**src/rtl/mavg_sched_pkg.sv**
```systemverilog
// Shared types and width helpers for the time-multiplexed moving-average
// scheduler. Optional warm-up gating is selected with MAVG_WARMUP_GATE_EN
// in the top module; nothing here depends on it.
package mavg_sched_pkg;

  // Scheduler FSM: memory clear, arbitration, RAM read, update, output hold.
  typedef enum logic [2:0] {
    CLEAR = 3'd0,
    IDLE  = 3'd1,
    RD    = 3'd2,
    UPD   = 3'd3,
    OUT   = 3'd4
  } state_t;

  // Channel index width; a single-channel build still needs one bit.
  function automatic int calc_ch_w(input int num_ch);
    return (num_ch > 1) ? $clog2(num_ch) : 1;
  endfunction

  // Running-sum width: WIN samples of DATA_W bits can never exceed this.
  function automatic int calc_sum_w(input int data_w, input int log2_win);
    return data_w + log2_win;
  endfunction

endpackage

```
**src/rtl/mavg_window_ram.sv**
```systemverilog
// Window sample store shared by all channels: one write port, one read
// port, both synchronous. Contents are not reset; the scheduler clears
// the array explicitly after reset and on flush.
module mavg_window_ram
  import mavg_sched_pkg::*;
#(
  parameter int DEPTH  = 48,
  parameter int DATA_W = 8,
  parameter int ADDR_W = 6
) (
  input  logic              clk,
  input  logic              we,
  input  logic [ADDR_W-1:0] waddr,
  input  logic [DATA_W-1:0] wdata,
  input  logic              re,
  input  logic [ADDR_W-1:0] raddr,
  output logic [DATA_W-1:0] rdata
);

  logic [DATA_W-1:0] mem [DEPTH];

  // Registered write and registered read; read data appears one cycle
  // after re is sampled.
  always_ff @(posedge clk) begin
    if (we) begin
      mem[waddr] <= wdata;
    end
    if (re) begin
      rdata <= mem[raddr];
    end
  end

endmodule

```
**src/rtl/mavg_channel_scheduler.sv**
```systemverilog
// Time-multiplexed running-sum moving average for NUM_CH channels.
// A round-robin arbiter picks one channel's sample; the FSM reads the
// oldest window entry, updates that channel's running sum, overwrites
// the entry and presents sum/WIN tagged with the channel number.
//
// Optional build macro: MAVG_WARMUP_GATE_EN -- when defined, a channel
// emits nothing until its window holds WIN real samples.
//
// Handshakes: a beat moves on a rising edge where valid and ready are
// both high. Input side: in_ready is a one-hot grant, combinational from
// state, rr and in_valid; in_valid may drop without a transfer. Output
// side: once out_valid rises, out_data/out_ch stay frozen until the edge
// where out_ready is high.
module mavg_channel_scheduler
  import mavg_sched_pkg::*;
#(
  parameter  int NUM_CH   = 3,
  parameter  int DATA_W   = 8,
  parameter  int LOG2_WIN = 4,
  localparam int CH_W     = calc_ch_w(NUM_CH),
  localparam int SUM_W    = calc_sum_w(DATA_W, LOG2_WIN)
) (
  input  logic                     clk,
  input  logic                     rst_n,
  input  logic [NUM_CH-1:0]        in_valid,
  input  logic [NUM_CH*DATA_W-1:0] in_data,
  output logic [NUM_CH-1:0]        in_ready,
  input  logic                     flush,
  output logic                     out_valid,
  input  logic                     out_ready,
  output logic [DATA_W-1:0]        out_data,
  output logic [CH_W-1:0]          out_ch,
  output logic                     busy
);

  localparam int WIN    = 1 << LOG2_WIN;
  localparam int DEPTH  = NUM_CH * WIN;
  localparam int ADDR_W = CH_W + LOG2_WIN;
`ifdef MAVG_WARMUP_GATE_EN
  localparam int CNT_W  = LOG2_WIN + 1;
`endif

  // FSM state is kept as a plain named register so checkers can bind to it.
  state_t              state;
  logic [CH_W-1:0]     rr;
  logic [CH_W-1:0]     ch;
  logic [DATA_W-1:0]   sample;
  logic [ADDR_W-1:0]   clr_addr;
  logic [SUM_W-1:0]    sum  [NUM_CH];
  logic [LOG2_WIN-1:0] wptr [NUM_CH];
`ifdef MAVG_WARMUP_GATE_EN
  logic [CNT_W-1:0]    count [NUM_CH];
  logic [CNT_W-1:0]    cnt_next;
`endif

  // Arbiter results
  logic [NUM_CH-1:0]   gnt;
  logic [CH_W-1:0]     gnt_ch;
  logic                gnt_any;
  logic [DATA_W-1:0]   sel_data;

  // Datapath
  logic [ADDR_W-1:0]   cur_addr;
  logic [SUM_W-1:0]    sum_next;
  logic [CH_W-1:0]     rr_next;

  // RAM port signals
  logic                ram_we;
  logic [ADDR_W-1:0]   ram_waddr;
  logic [DATA_W-1:0]   ram_wdata;
  logic                ram_re;
  logic [DATA_W-1:0]   ram_rdata;

  assign busy = (state == CLEAR);

  // Round-robin search: first requesting channel at or after rr, wrapping.
  // Grant only in IDLE and never while flush is pending, so flush wins.
  always_comb begin
    int idx;
    gnt     = '0;
    gnt_ch  = '0;
    gnt_any = 1'b0;
    idx     = 0;
    for (int i = 0; i < NUM_CH; i++) begin
      idx = int'(rr) + i;
      if (idx >= NUM_CH) begin
        idx = idx - NUM_CH;
      end
      if (!gnt_any && in_valid[idx]) begin
        gnt_any = 1'b1;
        gnt_ch  = CH_W'(idx);
      end
    end
    if (state == IDLE && !flush && gnt_any) begin
      gnt[gnt_ch] = 1'b1;
    end
  end

  assign in_ready = gnt;
  assign sel_data = in_data[gnt_ch*DATA_W +: DATA_W];

  // Window slot for the active channel: the oldest entry, about to be replaced.
  assign cur_addr = {ch, wptr[ch]};

  // Add the new sample, drop the one leaving the window; the sum is bounded
  // by WIN*(2**DATA_W-1), so SUM_W bits never wrap.
  assign sum_next = sum[ch] + SUM_W'(sample) - SUM_W'(ram_rdata);

  // Channel after the one just served becomes the new round-robin start.
  assign rr_next = (ch == CH_W'(NUM_CH - 1)) ? '0 : ch + 1'b1;

`ifdef MAVG_WARMUP_GATE_EN
  // Saturating fill level of the active channel after this update.
  assign cnt_next = (count[ch] == CNT_W'(WIN)) ? count[ch] : count[ch] + 1'b1;
`endif

  // RAM port steering: zero-fill in CLEAR, read oldest in RD, write new in UPD.
  always_comb begin
    ram_we    = 1'b0;
    ram_waddr = cur_addr;
    ram_wdata = sample;
    ram_re    = 1'b0;
    case (state)
      CLEAR: begin
        ram_we    = 1'b1;
        ram_waddr = clr_addr;
        ram_wdata = '0;
      end
      RD: begin
        ram_re = 1'b1;
      end
      UPD: begin
        ram_we = 1'b1;
      end
      default: begin
      end
    endcase
  end

  mavg_window_ram #(
    .DEPTH  (DEPTH),
    .DATA_W (DATA_W),
    .ADDR_W (ADDR_W)
  ) u_ram (
    .clk   (clk),
    .we    (ram_we),
    .waddr (ram_waddr),
    .wdata (ram_wdata),
    .re    (ram_re),
    .raddr (cur_addr),
    .rdata (ram_rdata)
  );

  // Scheduler FSM with all registered outputs and per-channel state.
  always_ff @(posedge clk) begin
    if (!rst_n) begin
      state     <= CLEAR;
      clr_addr  <= '0;
      rr        <= '0;
      ch        <= '0;
      sample    <= '0;
      out_valid <= 1'b0;
      out_data  <= '0;
      out_ch    <= '0;
      for (int c = 0; c < NUM_CH; c++) begin
        sum[c]  <= '0;
        wptr[c] <= '0;
`ifdef MAVG_WARMUP_GATE_EN
        count[c] <= '0;
`endif
      end
    end else begin
      case (state)
        CLEAR: begin
          clr_addr <= clr_addr + 1'b1;
          if (clr_addr == ADDR_W'(DEPTH - 1)) begin
            // Last slot written: windows are empty, restart every channel.
            clr_addr <= '0;
            state    <= IDLE;
            for (int c = 0; c < NUM_CH; c++) begin
              sum[c]  <= '0;
              wptr[c] <= '0;
`ifdef MAVG_WARMUP_GATE_EN
              count[c] <= '0;
`endif
            end
          end
        end

        IDLE: begin
          if (flush) begin
            state <= CLEAR;
          end else if (gnt_any) begin
            ch     <= gnt_ch;
            sample <= sel_data;
            state  <= RD;
          end
        end

        RD: begin
          state <= UPD;
        end

        UPD: begin
          sum[ch]  <= sum_next;
          wptr[ch] <= wptr[ch] + 1'b1;
`ifdef MAVG_WARMUP_GATE_EN
          count[ch] <= cnt_next;
          if (cnt_next != CNT_W'(WIN)) begin
            // Window not yet full: swallow the result, keep arbitration fair.
            rr    <= rr_next;
            state <= IDLE;
          end else begin
            out_data  <= sum_next[SUM_W-1:LOG2_WIN];
            out_ch    <= ch;
            out_valid <= 1'b1;
            state     <= OUT;
          end
`else
          out_data  <= sum_next[SUM_W-1:LOG2_WIN];
          out_ch    <= ch;
          out_valid <= 1'b1;
          state     <= OUT;
`endif
        end

        OUT: begin
          if (out_ready) begin
            out_valid <= 1'b0;
            rr        <= rr_next;
            state     <= IDLE;
          end
        end

        default: begin
          state <= CLEAR;
        end
      endcase
    end
  end

endmodule

```
**config.mk**
```make
export PLATFORM = ihp-sg13g2
export DESIGN_NAME = mavg_channel_scheduler
export DESIGN_NICKNAME = d
export VERILOG_FILES = /design/src/rtl/mavg_sched_pkg.sv /design/src/rtl/mavg_window_ram.sv /design/src/rtl/mavg_channel_scheduler.sv
export SDC_FILE = /design/constraint.sdc
export NUM_CORES = 1
export LEC_CHECK = 0
export CAP_MARGIN = 5
export CORE_ASPECT_RATIO = 0.75
export CORE_MARGIN = 20
export CORE_UTILIZATION = 45
export CTS_BUF_LIST = sg13g2_buf_2
export DETAILED_ROUTE_END_ITERATION = 16
export DONT_BUFFER_PORTS = 1
export GPL_TIMING_DRIVEN = 1
export SYNTH_ARGS = -nofsm -noshare
export SYNTH_HDL_FRONTEND = slang
export SYNTH_SLANG_ARGS = --single-unit
```
**constraint.sdc**
```tcl
create_clock -name clk -period 2.3 [get_ports clk]
set_input_delay 0.23 -clock clk [delete_from_list [all_inputs] [get_ports clk]]
set_output_delay 0.23 -clock clk [all_outputs]
set_load 0.02 [all_outputs]
```
==> impl_metrics.json, run 1 <==
{
  "gp_congestion": 0.480,
  "ys.warnings.count": 1,
  "status": "finished with violations",
  "synth-seq-area-share": 0.552,
  "cts_buffers": 127,
  "fin_crit_ns": 2.33,
  "endpoint_kind": "flip-flop",
  "antenna_found_initial": 1,
  "io_buffers": 0,
  "grt_first_pass_wirelength_um": 127000,
  "avgSynthCellArea_um2": 23.6,
  "required_ns": 2.77,
  "fmax_ghz": 0.429,
  "final_core_util": 0.533,
  "clk_path_buf_depth": 3,
  "power_mw": 15.0,
  "drc_errors": 0,
  "pin_count": 46,
  "path_class": "reg -> reg",
  "dominantRegCellSynth": "dfrbpq_1",
  "clk_latency_ns": 0.59,
  "routed_wl_um": 84700,
  "fin_ws_ns": -0.0329,
  "leakage_nw": 3050,
  "drv_slew": 0,
  "synth_cell_type_count": 36,
  "hold_viol_final": 0,
  "track_usage": 0.0888,
  "max_slew_margin": 0.691,
  "cts-root-buf": "buf_2",
  "nFillCells": 4984,
  "cts.sinks": 490,
  "skew_ns": 0.0376,
  "path_clk_slew_ns": 0.06,
  "grt_max_degree": 17,
  "via_count": 15409,
  "drive_gt1_frac": 0.110,
  "setup_viol": 4,
  "via_per_inst": 5.86,
  "tns_ns": -0.0697,
  "die_x_um": 399,
  "violations": "fanout limit, setup timing",
  "drv_fanout": 1,
  "grt-ovfl-total": 0,
  "row_count": 70,
  "ant_nets": 0,
  "core_area_um2": 94900,
  "fin_crit_sh": 1.01,
  "die_h_um": 309,
  "synth_seq_cells": 490,
  "wire_per_inst_um": 32.2,
  "die_area_um2": 123000,
  "num_tap_cells": 0,
  "start_util": 0.458,
  "fin_hold_ws_ns": 0.101,
  "holdCritStartpoint": "in_valid[2]",
  "power_density_nw_per_um2": 297,
  "synth_area_um2": 43400,
  "fin_cells": 2628,
  "worst_slew_pin_slew_ns": 0.774,
  "area_delta_synth_final_pct": 16.3,
  "rsz0062_at_grt": "true",
  "place_inst": 2408,
  "cts_tree": "built",
  "cp.arrival_ns": 2.81,
  "cp_max_fo": 5,
  "cts-htree-levels": 4,
  "cp-start-kind": "flip-flop",
  "antenna_cells": 0,
  "postSynthCellCount": 1844,
  "grt_pass1_vias": 16767,
  "hpwl_um": 62500,
  "peakVddDrop_v": 0.00758,
  "drt_pass1_iterations": 4,
  "max-cap-violations": 0,
  "hold_path.class": "in -> reg",
  "nets": 2604,
  "dr.first_iter.drc_count": 635
}
-- metrics by stage --
stage / setup WS [ns] / cell area (um^2)
floorplan: 0.0439 / 47000
global placement: -0.0153 / 48500
detailed placement: -0.0507 / 48500
CTS: 0.00405 / 50400
global route: -0.164 / 50500
finish: -0.0329 / 50500
-- layout make-up --
| cell class | count | area [um^2] | area share |
|---|---|---|---|
| clock buffers | 129 | 1170 | 0.0232 |
| clock inverters | 55 | 308 | 0.00610 |
| inverters | 13 | 70.8 | 0.00140 |
| multi-input cells | 1123 | 17700 | 0.350 |
| flip-flops and latches | 490 | 24000 | 0.475 |
| tie cells | 490 | 3560 | 0.0704 |
| repair buffers | 328 | 3730 | 0.0739 |
-- critical path, cell delays in order (launching register included) --
cell and delay, ns:
dfrbpq_2 0.22, buf_8 0.08, mux4_1 0.21, nor2b_2 0.14, o21ai_1 0.10, buf_1 0.11
and2_1 0.11, nor3_1 0.13, a221oi_1 0.11, buf_2 0.13, or4_1 0.24, and4_2 0.12
a22oi_1 0.16, xor2_1 0.24, o21ai_1 0.11
-- cell families after synthesis --
family | after synthesis | share of synthesized area
other | 1 | 0.000167
DFF | 490 | 0.552
AOI/OAI and AO/OA | 170 | 0.0374
xor gates and xnor gates | 38 | 0.0127
and+or+nand+nor | 373 | 0.0722
buffers and inverters | 230 | 0.0412
muxes | 542 | 0.284
-- timing repair --
action | CTS | global route
endpoints found under the hold margin | 26 | 1
pin swaps | 7 | 25
resized for setup | 1 | 11
hold buffers | 22 | 2
setup buffers | 7 | 8
setup endpoints to repair | 15 | 37
-- cell usage in the layout, fill, tap and decap left out, types with 3 or more instances in the layout --
cell type      count
nand2_1          116
xor2_1            10
nor3_2             3
xnor2_1           28
tiehi            490
inv_2              5
dfrbpq_1         488
and2_1            20
buf_4             40
nor2_1            69
nand4_1            4
inv_1             63
nand3b_1           5
or2_1              7
nand2b_1          32
a221oi_1           9
nor2b_1           38
and4_1             3
a22oi_1            6
nor4_1             3
o21ai_1          100
a21o_1             5
nand3_1           53
nor3_1            10
buf_2            187
mux4_1           125
buf_8             43
buf_1            162
mux2_1           417
a21oi_1           48
dlygate4sd3_1     24
-- state kept, by name, indices dropped and copies added, names as in the netlist, 3 cells and up, named ones only --
register / flops
u_ram.mem: 384
sum: 48
wptr: 16
out_data: 8
sample: 8
u_ram.rdata: 8
clr_addr: 6
state: 3
-- final timing paths --
check	endpoint	slack [ns]	depth (start not counted)
setup reg to reg	sum[1][11]	-0.03	14
setup / recovery	sum[1][11]	-0.03	14
hold reg to reg	sum[3][10]	0.29	2
hold / removal	flip-flop	0.10	4
-- layer usage --
metal | GRT usage | up-vias | routed length, um
Metal5 | 0 | - | 17
Metal4 | 0.000347 | 4 | 897
Metal3 | 0.162 | 152 | 42000
Metal2 | 0.195 | 7182 | 41800
Metal1 | - | 8071 | -
-- cell usage after synthesis, drive strengths merged, types with 2 or more instances --
cell | count | area share
dfrbpq | 490 | 0.55
mux2 | 417 | 0.17
buf | 217 | 0.040
mux4 | 125 | 0.11
nand2 | 116 | 0.019
o21ai | 100 | 0.021
nor2 | 69 | 0.012
nand3 | 53 | 0.011
a21oi | 50 | 0.011
nor2b | 40 | 0.0084
nand2b | 32 | 0.0067
xnor2 | 28 | 0.0094
and2 | 20 | 0.0042
inv | 13 | 0.0016
nor3 | 13 | 0.0029
xor2 | 10 | 0.0033
a221oi | 9 | 0.0030
or2 | 7 | 0.0015
a22oi | 6 | 0.0015
a21o | 5 | 0.0015
nand3b | 5 | 0.0015
nor4 | 5 | 0.0013
and4 | 4 | 0.0014
nand4 | 4 | 0.0010
or3 | 2 | 0.00058
or4 | 2 | 0.00067
-- where the power goes --
part	total [mW]	switching (mW)	internal [mW]
Sequential	11.5	0.00511	11.4
Clock	3.27	2.09	1.17
Combinational	0.298	0.189	0.109
Note: power is estimated with default switching activity, not from simulation.
==> run 2, diff against run 1 <==
--- a/config.mk
+++ b/config.mk
@@ -9,10 +9,9 @@
 export CORE_ASPECT_RATIO = 0.75
 export CORE_MARGIN = 20
 export CORE_UTILIZATION = 45
-export CTS_BUF_LIST = sg13g2_buf_2
 export DETAILED_ROUTE_END_ITERATION = 16
 export DONT_BUFFER_PORTS = 1
-export GPL_TIMING_DRIVEN = 1
+export GPL_TIMING_DRIVEN = 0
 export SYNTH_ARGS = -nofsm -noshare
 export SYNTH_HDL_FRONTEND = slang
 export SYNTH_SLANG_ARGS = --single-unit
==> run 2 against run 1 <==
  * The run still ends with fanout limit, setup timing unresolved
  * Register-to-register slack got worse by 0.40 ns
  * Wire length up 24%
  * Global-route usage increased by 2.1 points
  * First-iteration DRC count rose by 34%
  * Largest cell class unchanged
  * Worst setup slack lost 0.40 ns
  * Utilization grew 4.8 points
  * Non-clock buffer count is 54 higher
  * Total power grew 31%
  * Critical path depth increased by 1
==> impl_metrics.json, run 2 (synthesis results as in run 1) <==
{
  "dpl_worst_slack_ns": -2.14,
  "drv_fanout": 1,
  "fin_crit_sh": 1.19,
  "power_density_nw_per_um2": 357,
  "max-cap-violations": 0,
  "grt_max_degree": 17,
  "pwr-share-seq": 0.587,
  "die_area_um2": 123000,
  "drt_pass1_iterations": 6,
  "path_class": "reg -> reg",
  "start_util": 0.458,
  "fin_ws_ns": -0.429,
  "area.sequential_um2": 24000,
  "drv_slew": 0,
  "num_tap_cells": 0,
  "antenna_found_initial": 0,
  "nets": 2610,
  "pin_count": 46,
  "via_per_inst": 6.27,
  "comb_power_share": 0.016,
  "violations": "fanout limit, setup timing",
  "wire_per_inst_um": 40.8,
  "hold_viol_final": 0,
  "final_cell_mix": "tiehi (490), dfrbpq_1 (489), mux2_1 (413)",
  "clkPwrFrac": 0.397,
  "leakage_nw": 2930,
  "ant_nets": 0,
  "dr.first_iter.drc_count": 848,
  "antenna_cells": 0,
  "drive_gt1_frac": 0.143,
  "skew_ns": 0.00833,
  "routed_wl_um": 105000,
  "final_common_cell": "tiehi",
  "status": "finished with violations",
  "cts_buffers": 79,
  "cts.sinks": 490,
  "p_sw_mw": 2.85,
  "core_area_um2": 94900,
  "cts_tree": "built",
  "endpoint_kind": "flip-flop",
  "cp.arrival_ns": 2.92,
  "via_count": 16176,
  "gp_congestion": 0.506,
  "worst_slew_pin_slew_ns": 0.417,
  "fmax_ghz": 0.366,
  "rsz0062_at_grt": "true",
  "p_int_mw": 16.8,
  "cp-start-kind": "flip-flop",
  "grt_first_pass_wirelength_um": 148000,
  "area_delta_synth_final_pct": 26.8,
  "switching_share": 0.145,
  "top_regs": "u_ram.mem x384, sum x48, wptr x16",
  "io_buffers": 0,
  "clk_path_buf_depth": 3,
  "place_area_um2": 47800,
  "clk_latency_ns": 0.32,
  "nFillCells": 4569,
  "hold_path.class": "in -> reg",
  "setup_viol": 49,
  "hpwl_um": 80100,
  "drc_errors": 0,
  "cp_max_fo": 6,
  "row_count": 70,
  "die_x_um": 399,
  "path_clk_slew_ns": 0.03,
  "cts-root-buf": "buf_16",
  "max_slew_margin": 0.834,
  "peakVddDrop_v": 0.0173,
  "largest_reg_flops": 384,
  "multiInputGateArea_um2": 18000,
  "track_usage": 0.110,
  "grt-ovfl-total": 0,
  "die_h_um": 309,
  "required_ns": 2.49,
  "final_cell_area_um2": 55100,
  "grt_pass1_vias": 17186,
  "largest-register": "u_ram.mem",
  "cts-htree-levels": 4,
  "fin_crit_ns": 2.73
}
-- run 2: cell count changes in the layout (fill, tap and decap cells not counted), sizes merged --
cell         delta
dlygate4sd3    -24
buf            +31
inv            -55
-- run 2: final timing paths --
check	start	to	slack (ns)	cells past startpoint
setup reg to reg	flip-flop	sum[1][11]	-0.43	15
hold / removal	out_ready	state[2]	0.07	2
hold reg to reg	wptr[3][2]	wptr[3][2]	0.28	2
setup / recovery	flip-flop	sum[1][11]	-0.43	15
-- run 2: per-layer routing --
| layer | wire length (um) | share of wire | global-route usage | up-vias |
|---|---|---|---|---|
| Metal4 | 1950 | 0.019 | 0.000554 | 35 |
| Metal3 | 55700 | 0.53 | 0.214 | 332 |
| Metal2 | 46700 | 0.44 | 0.220 | 7724 |
| Metal5 | 976 | 0.0093 | 0.00299 | - |
| Metal1 | - | - | - | 8085 |
-- run 2: stage by stage --
stage	power (mW)	std cells	setup TNS, ns	hold WS, ns	utilization
finish	19.7	2580	-8.98	0.0697	0.581
detailed placement	11.9	2439	-460.31	0.276	0.503
global placement	11.9	2333	-167.43	0.272	0.495
CTS	19.7	2548	-7.86	0.00934	0.559
floorplan	11.8	2333	0	0.262	-
global route	20.0	2580	-18.26	0.0299	0.581
-- run 2: cell type report --
cell class | count | share of cell area
clock buffers | 82 | 0.0675
flip-flops and latches | 490 | 0.436
inverters | 13 | 0.00128
repair buffers | 180 | 0.0511
plain buffers | 202 | 0.0538
multi-input cells | 1123 | 0.326
tie cells | 490 | 0.0646
-- run 2: what timing repair did --
action                                  in CTS  in global routing
hold buffers                                 0                  0
setup buffers                               39                 37
pin swaps                                   32                 29
gates resized for setup                    267                228
endpoints found under the setup margin     446                444
cloned                                       0                  0
-- run 2: power groups by stage --
| stage | clock [mW] | combinational (mW) | sequential, mW |
|---|---|---|---|
| floorplan | 0 | 0.196 | 11.6 |
| global placement | 0 | 0.246 | 11.6 |
| detailed placement | 0 | 0.254 | 11.6 |
| CTS | 7.83 | 0.270 | 11.6 |
| global route | 8.13 | 0.350 | 11.6 |
| finish | 7.81 | 0.320 | 11.6 |
-- run 2: worst max-delay path: stages, from the launching register on --
cell and delay, ns:
dfrbpq_2 0.20, buf_16 0.09, mux4_1 0.27, xnor2_1 0.14, o21ai_1 0.13, buf_4 0.14, and3_1 0.11, a22oi_1 0.07
buf_4 0.10, a221oi_1 0.33, buf_4 0.21, or4_1 0.11, and4_2 0.20, a22oi_1 0.15, xor2_1 0.21, o21ai_1 0.11
==> run 3, diff against run 2 <==
--- a/config.mk
+++ b/config.mk
@@ -5,8 +5,8 @@
 export SDC_FILE = /design/constraint.sdc
 export NUM_CORES = 1
 export LEC_CHECK = 0
+export ABC_AREA = 0
 export CAP_MARGIN = 5
-export CORE_ASPECT_RATIO = 0.75
 export CORE_MARGIN = 20
 export CORE_UTILIZATION = 45
 export DETAILED_ROUTE_END_ITERATION = 16
@@ -14,4 +14,5 @@
 export GPL_TIMING_DRIVEN = 0
 export SYNTH_ARGS = -nofsm -noshare
 export SYNTH_HDL_FRONTEND = slang
+export SYNTH_HIERARCHICAL = 1
 export SYNTH_SLANG_ARGS = --single-unit
==> run 3 against run 2 <==
  * The flow still finishes with violations (fanout limit, setup timing)
  * Largest power group unchanged
  * Cell count up 4.0%
  * Hold slack gained 0.039 ns
  * Critical path type unchanged
  * Synthesized cell count increased by 5.4%
  * Wire length grew 1.7%
  * Total power is 3.3% higher
  * Register-to-register slack better by 0.33 ns
  * Combinational power rose to 2.5 times the previous value
  * Sequential share of layout area is 0.34 points lower
  * Clock skew grew 0.0031 ns
  * First-iteration DRC count up 30%
  * Maximum frequency increased by 14%
==> impl_metrics.json, run 3 <==
{
  "leakage_nw": 3190,
  "synth_cell_type_count": 43,
  "metal3RoutedLength_um": 50400,
  "holdPathStages": 3,
  "slowest_stage": "mux4_1",
  "num_tap_cells": 0,
  "avgSynthCellArea_um2": 23.4,
  "start_util": 0.456,
  "pwr-share-seq": 0.574,
  "drv_fanout": 1,
  "via_count": 16997,
  "worstReg2RegEnd": "sum[1][11]",
  "p_sw_mw": 3.20,
  "path_depth": 19,
  "die_h_um": 358,
  "synth_seq_cells": 490,
  "switching_share": 0.158,
  "hold_viol_final": 0,
  "antenna_found_initial": 0,
  "skew_ns": 0.0114,
  "critPathMaxStageDelay_ns": 0.26,
  "die_x_um": 358,
  "p_int_mw": 17.1,
  "r2r_slack_ns": -0.10,
  "synth_commonest_cells": "dfrbpq_1 (490), mux2_1 (425), o21ai_1 (109), mux4_1 (108), nor2_1 (93)",
  "power_density_nw_per_um2": 366,
  "gp_congestion": 0.472,
  "ant_nets": 0,
  "synth-seq-area-share": 0.529,
  "clk_latency_ns": 0.34,
  "synth_largest_area_cell": "dfrbpq_1",
  "rsz0062_at_grt": "true",
  "path_clk_slew_ns": 0.03,
  "cp-start-kind": "flip-flop",
  "endpoint_kind": "flip-flop",
  "fin_ws_ns": -0.100,
  "cts_buffers": 79,
  "grt_max_degree": 17,
  "max-cap-violations": 0,
  "hold_path.class": "in -> reg",
  "cp_max_fo": 8,
  "fin_crit_ns": 2.40,
  "cp-endpoint": "sum[1][11]",
  "largest-register": "u_ram/mem",
  "crit_chain": "buf_16 > mux4_1 > buf_1 > o21ai_1 > buf_2 > a21oi_2 > nor3_2 > o21ai_1 > buf_1 > nand3_1 > a22oi_1 > o21ai_1 > buf_4 > buf_16 > buf_16 > nand3_1 > buf_8 > nand4_1 > nand3_1",
  "grt-ovfl-total": 0,
  "cts-root-buf": "buf_16",
  "required_ns": 2.50,
  "wl_metal2_um": 53300,
  "routed_wl_um": 107000,
  "drc_errors": 0,
  "setup_viol": 23,
  "clk_path_buf_depth": 3,
  "top_regs": "u_ram/mem x384, sum x48, wptr x16",
  "violations": "fanout limit, setup timing",
  "final_core_util": 0.558,
  "final_cell_mix": "tiehi (490), dfrbpq_1 (489), mux2_1 (423)",
  "ys.warnings.count": 4,
  "r2r_cells": 19,
  "track_usage": 0.108,
  "drv_slew": 0,
  "status": "finished with violations",
  "path_class": "reg -> reg",
  "fin_crit_sh": 1.04,
  "wl_metal4_um": 3350,
  "core_area_um2": 99500,
  "dr.first_iter.drc_count": 1101,
  "final_common_cell": "tiehi",
  "dominantRegCellSynth": "dfrbpq_1",
  "postSynthCellCount": 1944,
  "peakVddDrop_v": 0.00684,
  "hpwl_um": 81000,
  "area_delta_synth_final_pct": 22.3,
  "drt_pass1_iterations": 5,
  "ys_top_cells_by_area": "dfrbpq_1 (53%), mux2_1 (17%), mux4_1 (9.1%)",
  "crit_family": "buffers and inverters",
  "die_area_um2": 128000,
  "cts_tree": "built",
  "worst_slew_pin_slew_ns": 0.436,
  "wire_per_inst_um": 39.9,
  "synth.most_common_cell": "dfrbpq_1",
  "grt_pass1_vias": 17462,
  "drive_gt1_frac": 0.131,
  "clkPwrFrac": 0.386,
  "nets": 2714,
  "comb_power_share": 0.040,
  "via_per_inst": 6.33,
  "antenna_cells": 0,
  "fmax_ghz": 0.417,
  "cts.sinks": 490,
  "cts-htree-levels": 4,
  "largest_reg_flops": 384,
  "grt_first_pass_wirelength_um": 151000,
  "synth_area_um2": 45400,
  "row_count": 83,
  "cp.arrival_ns": 2.60,
  "synth.top_cell.area_share": 0.529,
  "cp_num_buf_inv": 8,
  "tns_ns": -1.57,
  "max_slew_margin": 0.826,
  "pin_count": 46,
  "io_buffers": 0
}
run 3: cell count changes in the layout (fill, tap and decap cells not counted), sizes merged, moves of 20 or more:
cell and delta:
nor2b -20, nand2 -29, nand3 +33, nand2b +25
nor2 +41, nand4 +24
run 3: power by group through the flow:
stage / registers, mW / clock network (mW) / logic [mW]
2_1_floorplan: 11.7 / 0 / 0.554
3_3_place_gp: 11.8 / 0 / 0.669
3_5_place_dp: 11.8 / 0 / 0.686
4_1_cts: 11.7 / 7.86 / 0.715
5_1_grt: 11.7 / 8.17 / 0.877
6_report: 11.7 / 7.86 / 0.812
run 3: worst min-delay path by stage:
| stage | from | to | slack, ns |
|---|---|---|---|
| floorplan | sum[2][0] | sum[2][0] | 0.26 |
| global placement | sum[3][6] | sum[3][6] | 0.27 |
| detailed placement | sum[2][3] | sum[2][3] | 0.28 |
| CTS | rst_n | out_data[0] | 0.0006 |
| global route | in_data[23] | sample[7] | 0.04 |
| finish | in_valid[2] | state[0] | 0.11 |
run 3: per-layer routing:
layer | vias to the layer above | GRT usage | part of all wire
Metal2 | 8067 | 0.252 | 0.50
Metal4 | 6 | 0.00246 | 0.031
Metal1 | 8464 | - | -
Metal3 | 460 | 0.185 | 0.47
Metal5 | - | 0 | 0.00039
run 3: metrics by stage:
| step | instances | hold slack (ns) | setup WS, ns | total power, mW | area (um^2) |
|---|---|---|---|---|---|
| final | 2684 | 0.109 | -0.100 | 20.3 | 55500 |
| after global routing | 2684 | 0.0368 | -0.219 | 20.7 | 55500 |
| after CTS | 2640 | 0.000567 | -0.0319 | 20.2 | 54300 |
| after detailed placement | 2542 | 0.277 | -2.00 | 12.4 | 49700 |
| after global placement | 2432 | 0.272 | -0.134 | 12.4 | 48900 |
| after floorplan | 2432 | 0.262 | 0.237 | 12.3 | 48900 |
run 3: area by class of cell:
cell class | count | area [um^2]
Buffer | 197 | 3300
Clock buffer | 82 | 3720
Fill cell | 4960 | 44000
Inverter | 27 | 151
Multi-Input combinational cell | 1218 | 18400
Sequential cell | 490 | 24000
Tie cell | 490 | 3560
Timing Repair Buffer | 180 | 2360
run 3: repair_timing:
item	4_1_cts	5_1_grt
hold buffers	0	3
resized for setup	121	99
endpoints found under the setup margin	423	304
pin swaps	31	36
endpoints found under the hold margin	0	4
setup buffers	20	49
run 3: kinds of logic (layout without fill, tap and decap cells):
kind of cell | after synthesis | count (layout) | synth area share
xor gates and xnor gates | 34 | 34 | 0.0109
AOI/OAI and AO/OA | 180 | 180 | 0.0382
other | 2 | 490 | 0.000320
muxes | 533 | 533 | 0.260
and+or+nand+nor | 471 | 471 | 0.0936
DFF | 490 | 490 | 0.529
buffers and inverters | 234 | 486 | 0.0679
run 3: worst register-to-register path, stage by stage, from the launching register on:
cell and delay, ns:
dfrbpq_2 0.20, buf_16 0.08, mux4_1 0.26, buf_1 0.10, o21ai_1 0.14, buf_2 0.12
a21oi_2 0.07, nor3_2 0.12, o21ai_1 0.16, buf_1 0.11, nand3_1 0.06, a22oi_1 0.10
o21ai_1 0.09, buf_4 0.15, buf_16 0.08, buf_16 0.07, nand3_1 0.10, buf_8 0.11
nand4_1 0.05, nand3_1 0.10
